## src/rtl/cursor_ctrl.sv

```systemverilog
// -----------------------------------------------------------------------------
// cursor_ctrl
// Board cursor / square-selection controller driven by five raw push keys.
// Each key is synchronized, debounced and edge-detected into a one-cycle press.
// Presses move the cursor around an 8x8 board with saturation at the edges.
// A select press commits the current cursor square to select_loc. A change of
// the side to move reloads the cursor with that side's home square. Once
// either side wins, the block locks up until reset.
//
// Ports
//   clk           rising-edge clock
//   rst           asynchronous active-low reset
//   btn_up/down/left/right/sel  raw active-high keys, asynchronous to clk
//   turn          side to move (1 = red)
//   red_win, white_win  game-over flags
//   cursor_loc    highlighted square {x[2:0], y[2:0]}
//   select_loc    last committed square {x, y}
//   commit        one-cycle pulse in the cycle select_loc takes a new value
//   idle_timeout  level, no accepted press for TIMEOUT cycles (RUN only)
//   locked        level, game over; this is also the FSM state (LOCK)
// -----------------------------------------------------------------------------
module cursor_ctrl #(
    parameter int DB_CYCLES = 4,
    parameter int TIMEOUT   = 1000
) (
    input  logic       clk,
    input  logic       rst,
    input  logic       btn_up,
    input  logic       btn_down,
    input  logic       btn_left,
    input  logic       btn_right,
    input  logic       btn_sel,
    input  logic       turn,
    input  logic       red_win,
    input  logic       white_win,
    output logic [5:0] cursor_loc,
    output logic [5:0] select_loc,
    output logic       commit,
    output logic       idle_timeout,
    output logic       locked
);

    localparam int         NB         = 5;
    localparam logic [7:0] DB_LAST    = 8'(DB_CYCLES - 1);
    localparam logic [19:0] TO_VAL    = 20'(TIMEOUT);
    localparam logic [5:0] HOME_RED   = {3'd3, 3'd2};
    localparam logic [5:0] HOME_WHITE = {3'd4, 3'd5};

    typedef enum logic {
        RUN  = 1'b0,
        LOCK = 1'b1
    } state_t;

    state_t state;

    // Bit order used for every per-key vector: {up, down, left, right, sel}.
    logic [NB-1:0] raw;
    logic [NB-1:0] sync1, sync2;
    logic [NB-1:0] db_level, db_prev, armed;
    logic [7:0]    db_cnt [NB];
    logic [1:0]    warm;
    logic [NB-1:0] press;

    assign raw = {btn_up, btn_down, btn_left, btn_right, btn_sel};

    // Two-flop synchronizer. warm[1] goes high once sync2 holds a real sample
    // rather than its reset value.
    always_ff @(posedge clk or negedge rst) begin
        if (!rst) begin
            sync1 <= '0;
            sync2 <= '0;
            warm  <= '0;
        end else begin
            sync1 <= raw;
            sync2 <= sync1;
            warm  <= {warm[0], 1'b1};
        end
    end

    // Per-key debouncer. The accepted level flips only after DB_CYCLES
    // consecutive synchronized samples disagree with it. A key is armed only
    // after it has been seen low with valid samples, so a key held through
    // reset cannot generate a press until it is released and pressed again.
    always_ff @(posedge clk or negedge rst) begin
        if (!rst) begin
            db_level <= '0;
            db_prev  <= '0;
            armed    <= '0;
            for (int i = 0; i < NB; i++) begin
                db_cnt[i] <= '0;
            end
        end else begin
            db_prev <= db_level;
            for (int i = 0; i < NB; i++) begin
                if (warm[1] && !sync2[i]) begin
                    armed[i] <= 1'b1;
                end
                if (sync2[i] != db_level[i]) begin
                    if (db_cnt[i] == DB_LAST) begin
                        db_level[i] <= sync2[i];
                        db_cnt[i]   <= '0;
                    end else begin
                        db_cnt[i] <= db_cnt[i] + 8'd1;
                    end
                end else begin
                    db_cnt[i] <= '0;
                end
            end
        end
    end

    // One-cycle press on a rising debounced level.
    assign press = db_level & ~db_prev & armed;

    logic        p_up, p_down, p_left, p_right, p_sel;
    logic [2:0]  cur_x, cur_y, nxt_x, nxt_y;
    logic        turn_q, turn_chg;
    logic [19:0] idle_cnt, idle_nxt;

    assign {p_up, p_down, p_left, p_right, p_sel} = press;

    // Saturating moves; opposing presses on one axis cancel.
    always_comb begin
        cur_x = cursor_loc[5:3];
        cur_y = cursor_loc[2:0];
        nxt_x = cur_x;
        nxt_y = cur_y;
        if (p_right && !p_left && cur_x != 3'd7) begin
            nxt_x = cur_x + 3'd1;
        end else if (p_left && !p_right && cur_x != 3'd0) begin
            nxt_x = cur_x - 3'd1;
        end
        if (p_up && !p_down && cur_y != 3'd7) begin
            nxt_y = cur_y + 3'd1;
        end else if (p_down && !p_up && cur_y != 3'd0) begin
            nxt_y = cur_y - 3'd1;
        end
        turn_chg = (turn != turn_q);
        if ((|press) || turn_chg) begin
            idle_nxt = '0;
        end else if (idle_cnt == TO_VAL) begin
            idle_nxt = idle_cnt;
        end else begin
            idle_nxt = idle_cnt + 20'd1;
        end
    end

    // Main FSM. A win flag seen at an edge takes priority over everything
    // else on that edge, so a press accepted on the same edge is dropped.
    always_ff @(posedge clk or negedge rst) begin
        if (!rst) begin
            state        <= RUN;
            cursor_loc   <= HOME_RED;
            select_loc   <= {3'd0, 3'd1};
            commit       <= 1'b0;
            idle_timeout <= 1'b0;
            locked       <= 1'b0;
            turn_q       <= 1'b1;
            idle_cnt     <= '0;
        end else begin
            turn_q <= turn;
            case (state)
                RUN: begin
                    if (red_win || white_win) begin
                        state        <= LOCK;
                        locked       <= 1'b1;
                        commit       <= 1'b0;
                        idle_timeout <= 1'b0;
                        idle_cnt     <= '0;
                    end else begin
                        commit <= p_sel;
                        // Select captures the cursor as it was before this edge.
                        if (p_sel) begin
                            select_loc <= cursor_loc;
                        end
                        // Home load wins over any move on the same edge.
                        if (turn_chg) begin
                            cursor_loc <= turn ? HOME_RED : HOME_WHITE;
                        end else begin
                            cursor_loc <= {nxt_x, nxt_y};
                        end
                        idle_cnt     <= idle_nxt;
                        idle_timeout <= (idle_nxt == TO_VAL);
                    end
                end
                default: begin
                    locked       <= 1'b1;
                    commit       <= 1'b0;
                    idle_timeout <= 1'b0;
                end
            endcase
        end
    end

endmodule

```

## config.mk

```make
export PLATFORM = asap7
export DESIGN_NAME = cursor_ctrl
export DESIGN_NICKNAME = d
export VERILOG_FILES = /design/src/rtl/cursor_ctrl.sv
export SDC_FILE = /design/constraint.sdc
export NUM_CORES = 1
export LEC_CHECK = 0
export BUFFER_PORTS_ARGS = -buffer_cell BUFx2_ASAP7_75t_R
export CAP_MARGIN = 20
export CORE_MARGIN = 1
export CORE_UTILIZATION = 45
export CORNER = WC
export CTS_CLUSTER_SIZE = 28
export DETAILED_ROUTE_END_ITERATION = 12
export PLACE_DENSITY = 0.66
export SLEW_MARGIN = 25
export SYNTH_ARGS = -nofsm -noshare
export SYNTH_HDL_FRONTEND = slang
export SYNTH_SLANG_ARGS = --single-unit
```

## constraint.sdc

```tcl
# times in ps, capacitances in fF
create_clock -name clk -period 560 [get_ports clk]
set_clock_uncertainty 5 [all_clocks]
set_input_delay 28 -clock clk [delete_from_list [all_inputs] [get_ports clk]]
set_output_delay 28 -clock clk [all_outputs]
set_load 5 [all_outputs]
```

==> results of run 1 <==
-- flip-flops by register name, summed over array words and instances (netlist names) --
register / count
armed: 5
commit: 1
cursor_loc: 6
db_cnt: 40
db_level: 5
db_prev: 5
idle_cnt: 20
idle_timeout: 1
locked: 1
select_loc: 6
state: 1
sync1: 5
sync2: 5
turn_q: 1
warm: 2
-- synthesized netlist by cell type, types with 3 or more instances --
library cell	n
BUFx6f	3
AO21x1	20
AND4x1	15
XOR2x2	16
DFFASRHQNx1	104
OA21x2	17
OR3x1	39
AOI21x1	11
AO221x1	3
AND3x1	47
INVx1	63
OR4x1	8
OAI21x1	17
OR2x2	18
AOI22x1	3
BUFx2	13
AND2x2	20
NOR3x1	5
NAND2x1	31
OA211x2	7
XNOR2x2	6
OA31x2	4
NOR2x1	20
OR5x1	4
-- worst paths after layout --
check                      startpoint           end  slack, ps  cells after the start
min in group asynchronous         rst  idle_timeout         33                      5
hold / removal                   turn        turn_q         21                      4
setup reg to reg               turn_q   idle_cnt[4]         28                      6
setup / recovery               turn_q   idle_cnt[4]         28                      6
hold reg to reg              sync1[0]      sync2[0]         62                      1
max in group asynchronous         rst    db_cnt[11]        450                      5
-- final cells by class --
cell class              instances  area [µm²]  area share (%)
inverters                      63        2.76            3.04
well taps                      96        2.80            3.09
multi-input cells             324        33.7            37.1
clock inverters                 5       0.933            1.03
flip-flops and latches        104        39.4            43.5
repair buffers                 74        5.50            6.06
tie cells                     105        4.59            5.07
clock buffers                  10       0.991            1.09
-- worst max-delay path: stages, from the launching register on --
cell	delay, ps
DFFASRHQNx1	99
XNOR2x2	69
AO21x1	42
OR5x1	128
BUFx2	71
OR4x1	69
OAI21x1	15
-- through the flow --
step                power, mW  hold slack (ps)  setup WS (ps)  cells  cell area, µm²
finish                  0.394             20.6           27.8    781            90.7
global route            0.410             13.2           16.4    781            90.7
CTS                     0.396             1.47           32.6    780            90.6
detailed placement      0.307             29.9           41.6    737            86.5
global placement        0.305             29.8           46.6    737            86.5
floorplan               0.288            -19.8           5.84    612            81.8
-- layer usage --
layer	global-route usage, %	vias to the layer above	routed length, µm
M7	0	-	0
M6	0	0	0
M5	2.16	0	35
M4	2.32	36	92
M3	16.0	230	706
M2	15.8	2897	496
M1	-	1964	-
-- kinds of logic after synthesis --
logic type / count (synthesis) / synth area share (%)
AND/OR/NAND/NOR: 211 / 25.1
flip-flops: 104 / 51.0
AO/OA/AOI/OAI: 88 / 13.3
buffers and inverters: 79 / 5.36
XOR/XNOR: 22 / 4.57
adder cells (fa/ha/maj): 3 / 0.604
other: 1 / 0.0566
-- where the power goes --
part / switching, mW / leakage [nW] / total [mW] / internal [mW]
Combinational: 0.0620 / 596 / 0.122 / 0.0590
Clock: 0.0588 / 24.1 / 0.0878 / 0.0290
Sequential: 0.0240 / 239 / 0.184 / 0.160
-- timing repair --
action                    CTS  global route
hold buffers               28             1
hold endpoints to repair   57             1
setup buffers               0             0
==> metrics.txt, run 1 <==
Mean Syn Cell Area=about 0.15 µm²; vias per cell=6.56; Congestion Overflow GR=0; CTS sink count=104; Synth warnings=1; pwr/cell area=4340 nW/µm²; Total Die Area=228 µm²; startpoint types=flip-flop; Area growth syn-to-layout=17.3%; DRC=0; CTS tree=built; clock transition at the registers of the reported paths=48 ps; Cells after Synth=508; Max clock buf depth=2; post-route ant nets=0; Period minus WS final=about 530 ps; sequential share of the synthesized area=51.0%; # rows=48; clock root buffer=BUFx4; final setup TNS=0 ps; Setup crit end kind=flip-flop; Max-Cap Viols=0; final setup vio count=0; DR pass1 iterations=4; total CTS buffers=9; Top Ports=25; Initial Util=45.6%; crit path max fanout=12; total routing usage reported by global routing=7.46%; n_diodes=0; dpl hpwl=950 µm; Final Hold Viols=0; Req. time, crit path=624 ps; # port buffers=24; Final Util=53.5%; Worst Hold Class=in2reg; CTS H-Tree Depth=3; gpl congestion=~0.57; RSZ-0062 raised after global routing=false; Die X=about 15 µm; fillers=869; largest net degree at the start of global routing=46; first-pass GRT wire length=2.22 mm; outcome=finished clean; fmax=1880 MHz; final critical-path share of the clock period=95.0%; Max VDD drop=1.36 mV; most frequent cells in the layout=105 x TIEHIx1, 104 x DFFASRHQNx1, 73 x BUFx2, 63 x INVx1, 47 x AND3x1; top_reg_cell synth=DFFASRHQNx1; area fraction of the dominant cell type after synthesis=51.0%; Least-Margin Pin Slew=between 150 and 200 ps; largest cells by area after synthesis=DFFASRHQNx1 51%, AND3x1 5.3%, OR3x1 4.4%, INVx1 3.6%, NAND2x1 3.5%; leak pwr=859 nW; Max-slew headroom=52.9%; vias in the first global route=4,879; Synth Register Bits=104; share of cells above drive strength 1=26.9%; WL/cell=roughly 1.7 µm; fin. max-slew vios=0; Critical Path AT=596 ps; Die H=15.1 µm; Cell Area, Synth=77.3 µm²; Crit Path Class=reg2reg; core area=169 µm²; # nets final=692; async set-reset flop share out of synthesis=100%; initial DRC count=140; vias post-DR=5,127; most common cell after layout, fill and taps aside=TIEHIx1; Synth area leader=DFFASRHQNx1; total routed wirelength=1.33 mm; Cell variety after synth=35; Skew-Pair Late Insertion Delay=approximately 100 ps
No activity file was read; power rests on OpenSTA's default activity.
==> run 2, diff against run 1 <==
Settings changed: PLACE_DENSITY 0.66 to unset, PLACE_DENSITY_LB_ADDON set to 0.1.
==> run 2 against run 1 <==
Sequential power about the same. Combinational power decreased by 3%. Total power down 0.26%.
==> metrics.txt, run 2 (same netlist as run 1, synthesis figures left out) <==
outcome=finished clean; R2R setup slack=46 ps (+18 ps); Max VDD drop=1.50 mV (+11%); first-pass GRT wire length=2.25 mm (+1.5%); family with the most delay on the worst path=compound AO/OA/AOI/OAI gates; Initial Util=45.6% (unchanged); total power=0.393 mW (-0.26%); Skew-Pair Late Insertion Delay=99 ps (about the same); fin. max-slew vios=0 (unchanged); total routed wirelength=1.38 mm (+3.8%); biggest regs=db_cnt (40), idle_cnt (20); Switch Pwr=0.141 mW (-2.6%); Die X=15.1 µm (unchanged); most common cell after layout, fill and taps aside=TIEHIx1; DR pass1 iterations=3 (-1); post-route ant nets=0 (unchanged); CP Buf/Inv Count=2 (+1); Least-Margin Pin Slew=125 ps (-25.4 ps); Total Die Area=228 µm² (unchanged); startpoint types=flip-flop; total routing usage reported by global routing=7.67% (+0.21 points); Congestion Overflow GR=0 (unchanged); CP peak stage delay=119 ps (-10 ps); Multi-input gate area=33.7 µm² (unchanged); CTS sink count=104 (unchanged); Max clock buf depth=2 (unchanged); Die H=15.1 µm (unchanged); DRC=0 (unchanged); share of cells above drive strength 1=26.5% (-0.32 points); n_diodes=0 (unchanged); P_int=0.251 mW (+1.1%); sw frac=35.9% (-0.88 points); vias per cell=6.44 (-1.9%); Worst Hold Class=in2reg; Setup crit end kind=flip-flop; Top Ports=25 (unchanged); # port buffers=24 (unchanged); final setup vio count=0 (unchanged); max reg flops=40 (unchanged); Final Hold Viols=0 (unchanged); crit path max fanout=5 (-7); fmax=1940 MHz (+3.5%); gpl congestion=0.540 (-5.4%); WL/cell=1.78 µm (+4.2%); # rows=48 (unchanged); final critical-path share of the clock period=91.8% (-3.2 points); area of placed instances=86.4 µm² (-0.15%); Final Util=53.2% (-0.33 points); CP max stage cell=DFFASRHQNx1; most frequent cells in the layout=105 x TIEHIx1, 104 x DFFASRHQNx1, 69 x BUFx2, 63 x INVx1, 47 x AND3x1; Crit Path Class=reg2reg; pwr/cell area=4360 nW/µm² (+0.35%); largest net degree at the start of global routing=52 (+13%); setup bufs post-CTS=0 (unchanged); clock transition at the registers of the reported paths=42 ps (-6 ps); total CTS buffers=9 (unchanged); dpl hpwl=988 µm (+4.0%); Period minus WS final=514 ps (-17.9 ps); vias in the first global route=4,714 (-3.4%); final setup TNS=0 ps (unchanged); clock group share of total power=22.5% (+0.2 points); RSZ-0062 raised after global routing=false; # nets final=689 (-0.43%); Final Cell Area=90.1 µm² (-0.61%); initial DRC count=105 (-25%); Area growth syn-to-layout=16.6%; part of the power in registers=47.3% (+0.5 points); Max-slew headroom=60.9% (+7.9 points); CP Cell Sequence=INVx1, AND3x1, AND3x1, INVx1, FAx1, OA31x2, OA21x2, AO21x1, AO221x1; CTS tree=built; largest reg by FF count=db_cnt; Comb pwr share=30.2% (-0.7 points); Max-Cap Viols=0 (unchanged); Critical Path AT=583 ps (-13 ps); vias post-DR=5,009 (-2.3%); Req. time, crit path=629 ps (+4 ps); leak pwr=859 nW (about the same); CTS H-Tree Depth=3 (unchanged); clock root buffer=BUFx4; fillers=855 (-1.6%); Register Area=39.4 µm² (unchanged); core area=169 µm² (unchanged)
==> run 2: path summary, 6_finish.rpt <==
kind                              from            end  cells after the start
setup / recovery           db_level[1]  cursor_loc[5]                      9
hold / removal               white_win         locked                      4
setup reg to reg           db_level[1]  cursor_loc[5]                      9
hold reg to reg               sync1[1]       sync2[1]                      1
max in group asynchronous          rst      db_cnt[9]                      5
min in group asynchronous          rst   idle_cnt[17]                      5
==> run 2: stage by stage <==
stage / instances / hold WS, ps / setup WS, ps
6_report: 778 / 3.97 / 45.8
3_5_place_dp: 735 / 30.0 / 41.4
4_1_cts: 778 / 1.75 / 44.8
3_3_place_gp: 735 / 29.7 / 55.9
5_1_grt: 778 / 2.29 / 28.8
2_1_floorplan: 612 / -19.8 / 5.84
==> run 2: final cells by class <==
class                           instances  share of cell area (%)
Multi-Input combinational cell        324                    37.4
Clock buffer                           11                    1.33
Tap cell                               96                    3.11
Inverter                               63                    3.06
Clock inverter                          4                   0.388
Tie cell                              105                    5.10
Timing Repair Buffer                   71                    5.91
Sequential cell                       104                    43.8
==> run 2: metal layers <==
| metal | up-vias | track usage (%) | wire length, µm |
|---|---|---|---|
| M7 | - | 0 | 0 |
| M6 | 0 | 0 | 0 |
| M5 | 0 | 1.84 | 24 |
| M4 | 25 | 1.89 | 72 |
| M3 | 180 | 16.7 | 737 |
| M2 | 2846 | 16.8 | 547 |
| M1 | 1958 | - | - |
==> run 2: power by group through the flow <==
stage / clock network (mW) / logic [mW] / registers (mW)
finish: 0.0884 / 0.118 / 0.186
global route: 0.0957 / 0.125 / 0.188
CTS: 0.0910 / 0.118 / 0.186
detailed placement: 0 / 0.115 / 0.190
global placement: 0 / 0.114 / 0.190
floorplan: 0 / 0.101 / 0.187
==> run 2: tightest hold or removal path, cell delays in order <==
cell     delay, ps
BUFx2           24
NOR3x1          21
BUFx2           43
NAND2x1         17
==> run 2: timing repair <==
action	in CTS	in global routing
endpoints found under the setup margin	0	0
hold buffers	28	0
hold endpoints to repair	61	0
==> run 3, diff against run 2 <==
Settings changed: REMOVE_ABC_BUFFERS set to 1.
==> run 3 against run 2 <==
Combinational power about the same. First-iteration DRC count increased by 81%. Die area unchanged. Sequential cell count unchanged. Sequential power about the same. Fmax decreased by 0.33%. Critical path type unchanged. Largest power group unchanged. Highest routed layer unchanged.
==> metrics.txt, run 3 (same netlist as run 1, synthesis figures left out) <==
Crit Path Class=reg2reg; fmax=1940 MHz (-0.33%); clock transition at the registers of the reported paths=48 ps (+6 ps); post-route ant nets=0 (unchanged); Top Ports=25 (unchanged); DR pass1 iterations=4 (+1); total routed wirelength=1.37 mm (-0.87%); pwr/cell area=4350 nW/µm² (about the same); gpl congestion=0.563 (+4.3%); # port buffers=24 (unchanged); CTS Hold Bufs=27 (-3.6%); first-pass GRT wire length=2.25 mm (about the same); final setup TNS=0 ps (unchanged); core area=169 µm² (unchanged); # nets final=691 (+0.29%); # rows=48 (unchanged); Max VDD drop=1.35 mV (-9.8%); sw frac=35.9% (about the same); P_int=0.251 mW (+0.14%); total CTS buffers=9 (unchanged); biggest regs=db_cnt (40), idle_cnt (20); CTS sink count=104 (unchanged); Skew-Pair Late Insertion Delay=98 ps (about the same); WL/cell=1.75 µm (-1.2%); Total Die Area=228 µm² (unchanged); Least-Margin Pin Slew=137 ps (+12.1 ps); DRC=0 (unchanged); max reg flops=40 (unchanged); total power=0.393 mW (+0.17%); initial DRC count=190 (+81%); Area growth syn-to-layout=16.9%; Final Hold Viols=0 (unchanged); largest net degree at the start of global routing=52 (unchanged); Max-slew headroom=57.1% (-3.8 points); setup bufs post-CTS=0 (unchanged); n_diodes=0 (unchanged); crit path max fanout=5 (unchanged); final critical-path share of the clock period=92.1% (+0.30 points); Req. time, crit path=626 ps (-3 ps); Critical Path AT=581 ps (about the same); vias per cell=6.63 (+3.0%); outcome=finished clean; vias in the first global route=4,695 (-0.40%); Comb pwr share=30.9% (+0.7 points); Initial Util=45.6% (unchanged); dpl hpwl=975 µm (-1.4%); leak pwr=863 nW (+0.46%); RSZ-0062 raised after global routing=false; vias post-DR=5,178 (+3.4%); Die X=15.1 µm (unchanged); fin. max-slew vios=0 (unchanged); total routing usage reported by global routing=7.60% (-0.074 points); clock root buffer=BUFx4; Setup crit end kind=flip-flop; R2R setup slack=44 ps (-2 ps); part of the power in registers=46.9% (-0.4 points); Max clock buf depth=2 (unchanged); final setup vio count=0 (unchanged); Congestion Overflow GR=0 (unchanged); largest reg by FF count=db_cnt; CTS tree=built; most common cell after layout, fill and taps aside=TIEHIx1; fillers=902 (+5.5%); Worst Hold Class=in2reg; startpoint types=flip-flop; Max-Cap Viols=0 (unchanged); share of cells above drive strength 1=26.9% (+0.32 points); Period minus WS final=516 ps (+1.70 ps); clock group share of total power=22.2% (-0.3 points); Switch Pwr=0.141 mW (+0.22%); most frequent cells in the layout=105 x TIEHIx1, 104 x DFFASRHQNx1, 70 x BUFx2, 63 x INVx1, 47 x AND3x1; CTS H-Tree Depth=3 (unchanged); Die H=15.1 µm (unchanged)
## run 3: cell count changes in the layout (fill, tap and decap cells not counted), sizes merged
cell  before  now
BUF       82   84
INV       67   68
## run 3: area by class of cell
cell class	instances	area [µm²]	share of cell area [%]
clock inverter	5	0.379	0.420
tap	96	2.80	3.10
clock buffer	11	1.17	1.29
multi-input combinational	324	33.7	37.3
sequential	104	39.4	43.6
tie	105	4.59	5.08
inverter	63	2.76	3.05
timing repair buffer	73	5.54	6.13
## run 3: power by group through the flow
stage	sequential, mW	combinational [mW]	clock [mW]
floorplan	0.188	0.0972	0
global placement	0.188	0.118	0
detailed placement	0.189	0.119	0
CTS	0.185	0.122	0.0892
global route	0.187	0.128	0.0950
finish	0.185	0.121	0.0873
## run 3: final timing paths
check / cells after the start / from / end
worst max-delay path: 9 / db_level[1] / cursor_loc[5]
worst min-delay path: 4 / white_win / locked
worst max register to register: 9 / db_level[1] / cursor_loc[5]
worst min register to register: 1 / warm[0] / warm[1]
max in group asynchronous: 5 / rst / db_cnt[10]
min in group asynchronous: 5 / rst / idle_cnt[8]
## run 3: critical path, stage by stage (launching register included)
cell and delay (ps):
DFFASRHQNx1 120, INVx1 31, AND3x1 58, AND3x1 50, INVx1 27, FAx1 45, OA31x2 60, OA21x2 33
AO21x1 27, AO221x1 36
## run 3: per-layer routing
layer | share of wire, % | vias to the layer above | track usage, % | routed length, µm
M2 | 39 | 2984 | 17.3 | 536
M3 | 52 | 197 | 15.7 | 719
M7 | 0 | - | 0 | 0
M1 | - | 1964 | - | -
M5 | 2.6 | 0 | 2.45 | 35
M6 | 0 | 0 | 0 | 0
M4 | 5.8 | 33 | 1.63 | 79
## run 3: through the flow
stage	setup WS, ps	hold WS (ps)	utilization, %	cell area, µm²	cells
2_1_floorplan	-130	-19.8	-	80.4	596
3_3_place_gp	57.4	29.9	51.2	86.6	737
3_5_place_dp	49.1	29.9	51.2	86.6	737
4_1_cts	44.4	0.165	53.3	90.3	780
5_1_grt	32.8	3.83	53.3	90.3	781
6_report	44.1	6.82	53.3	90.3	781
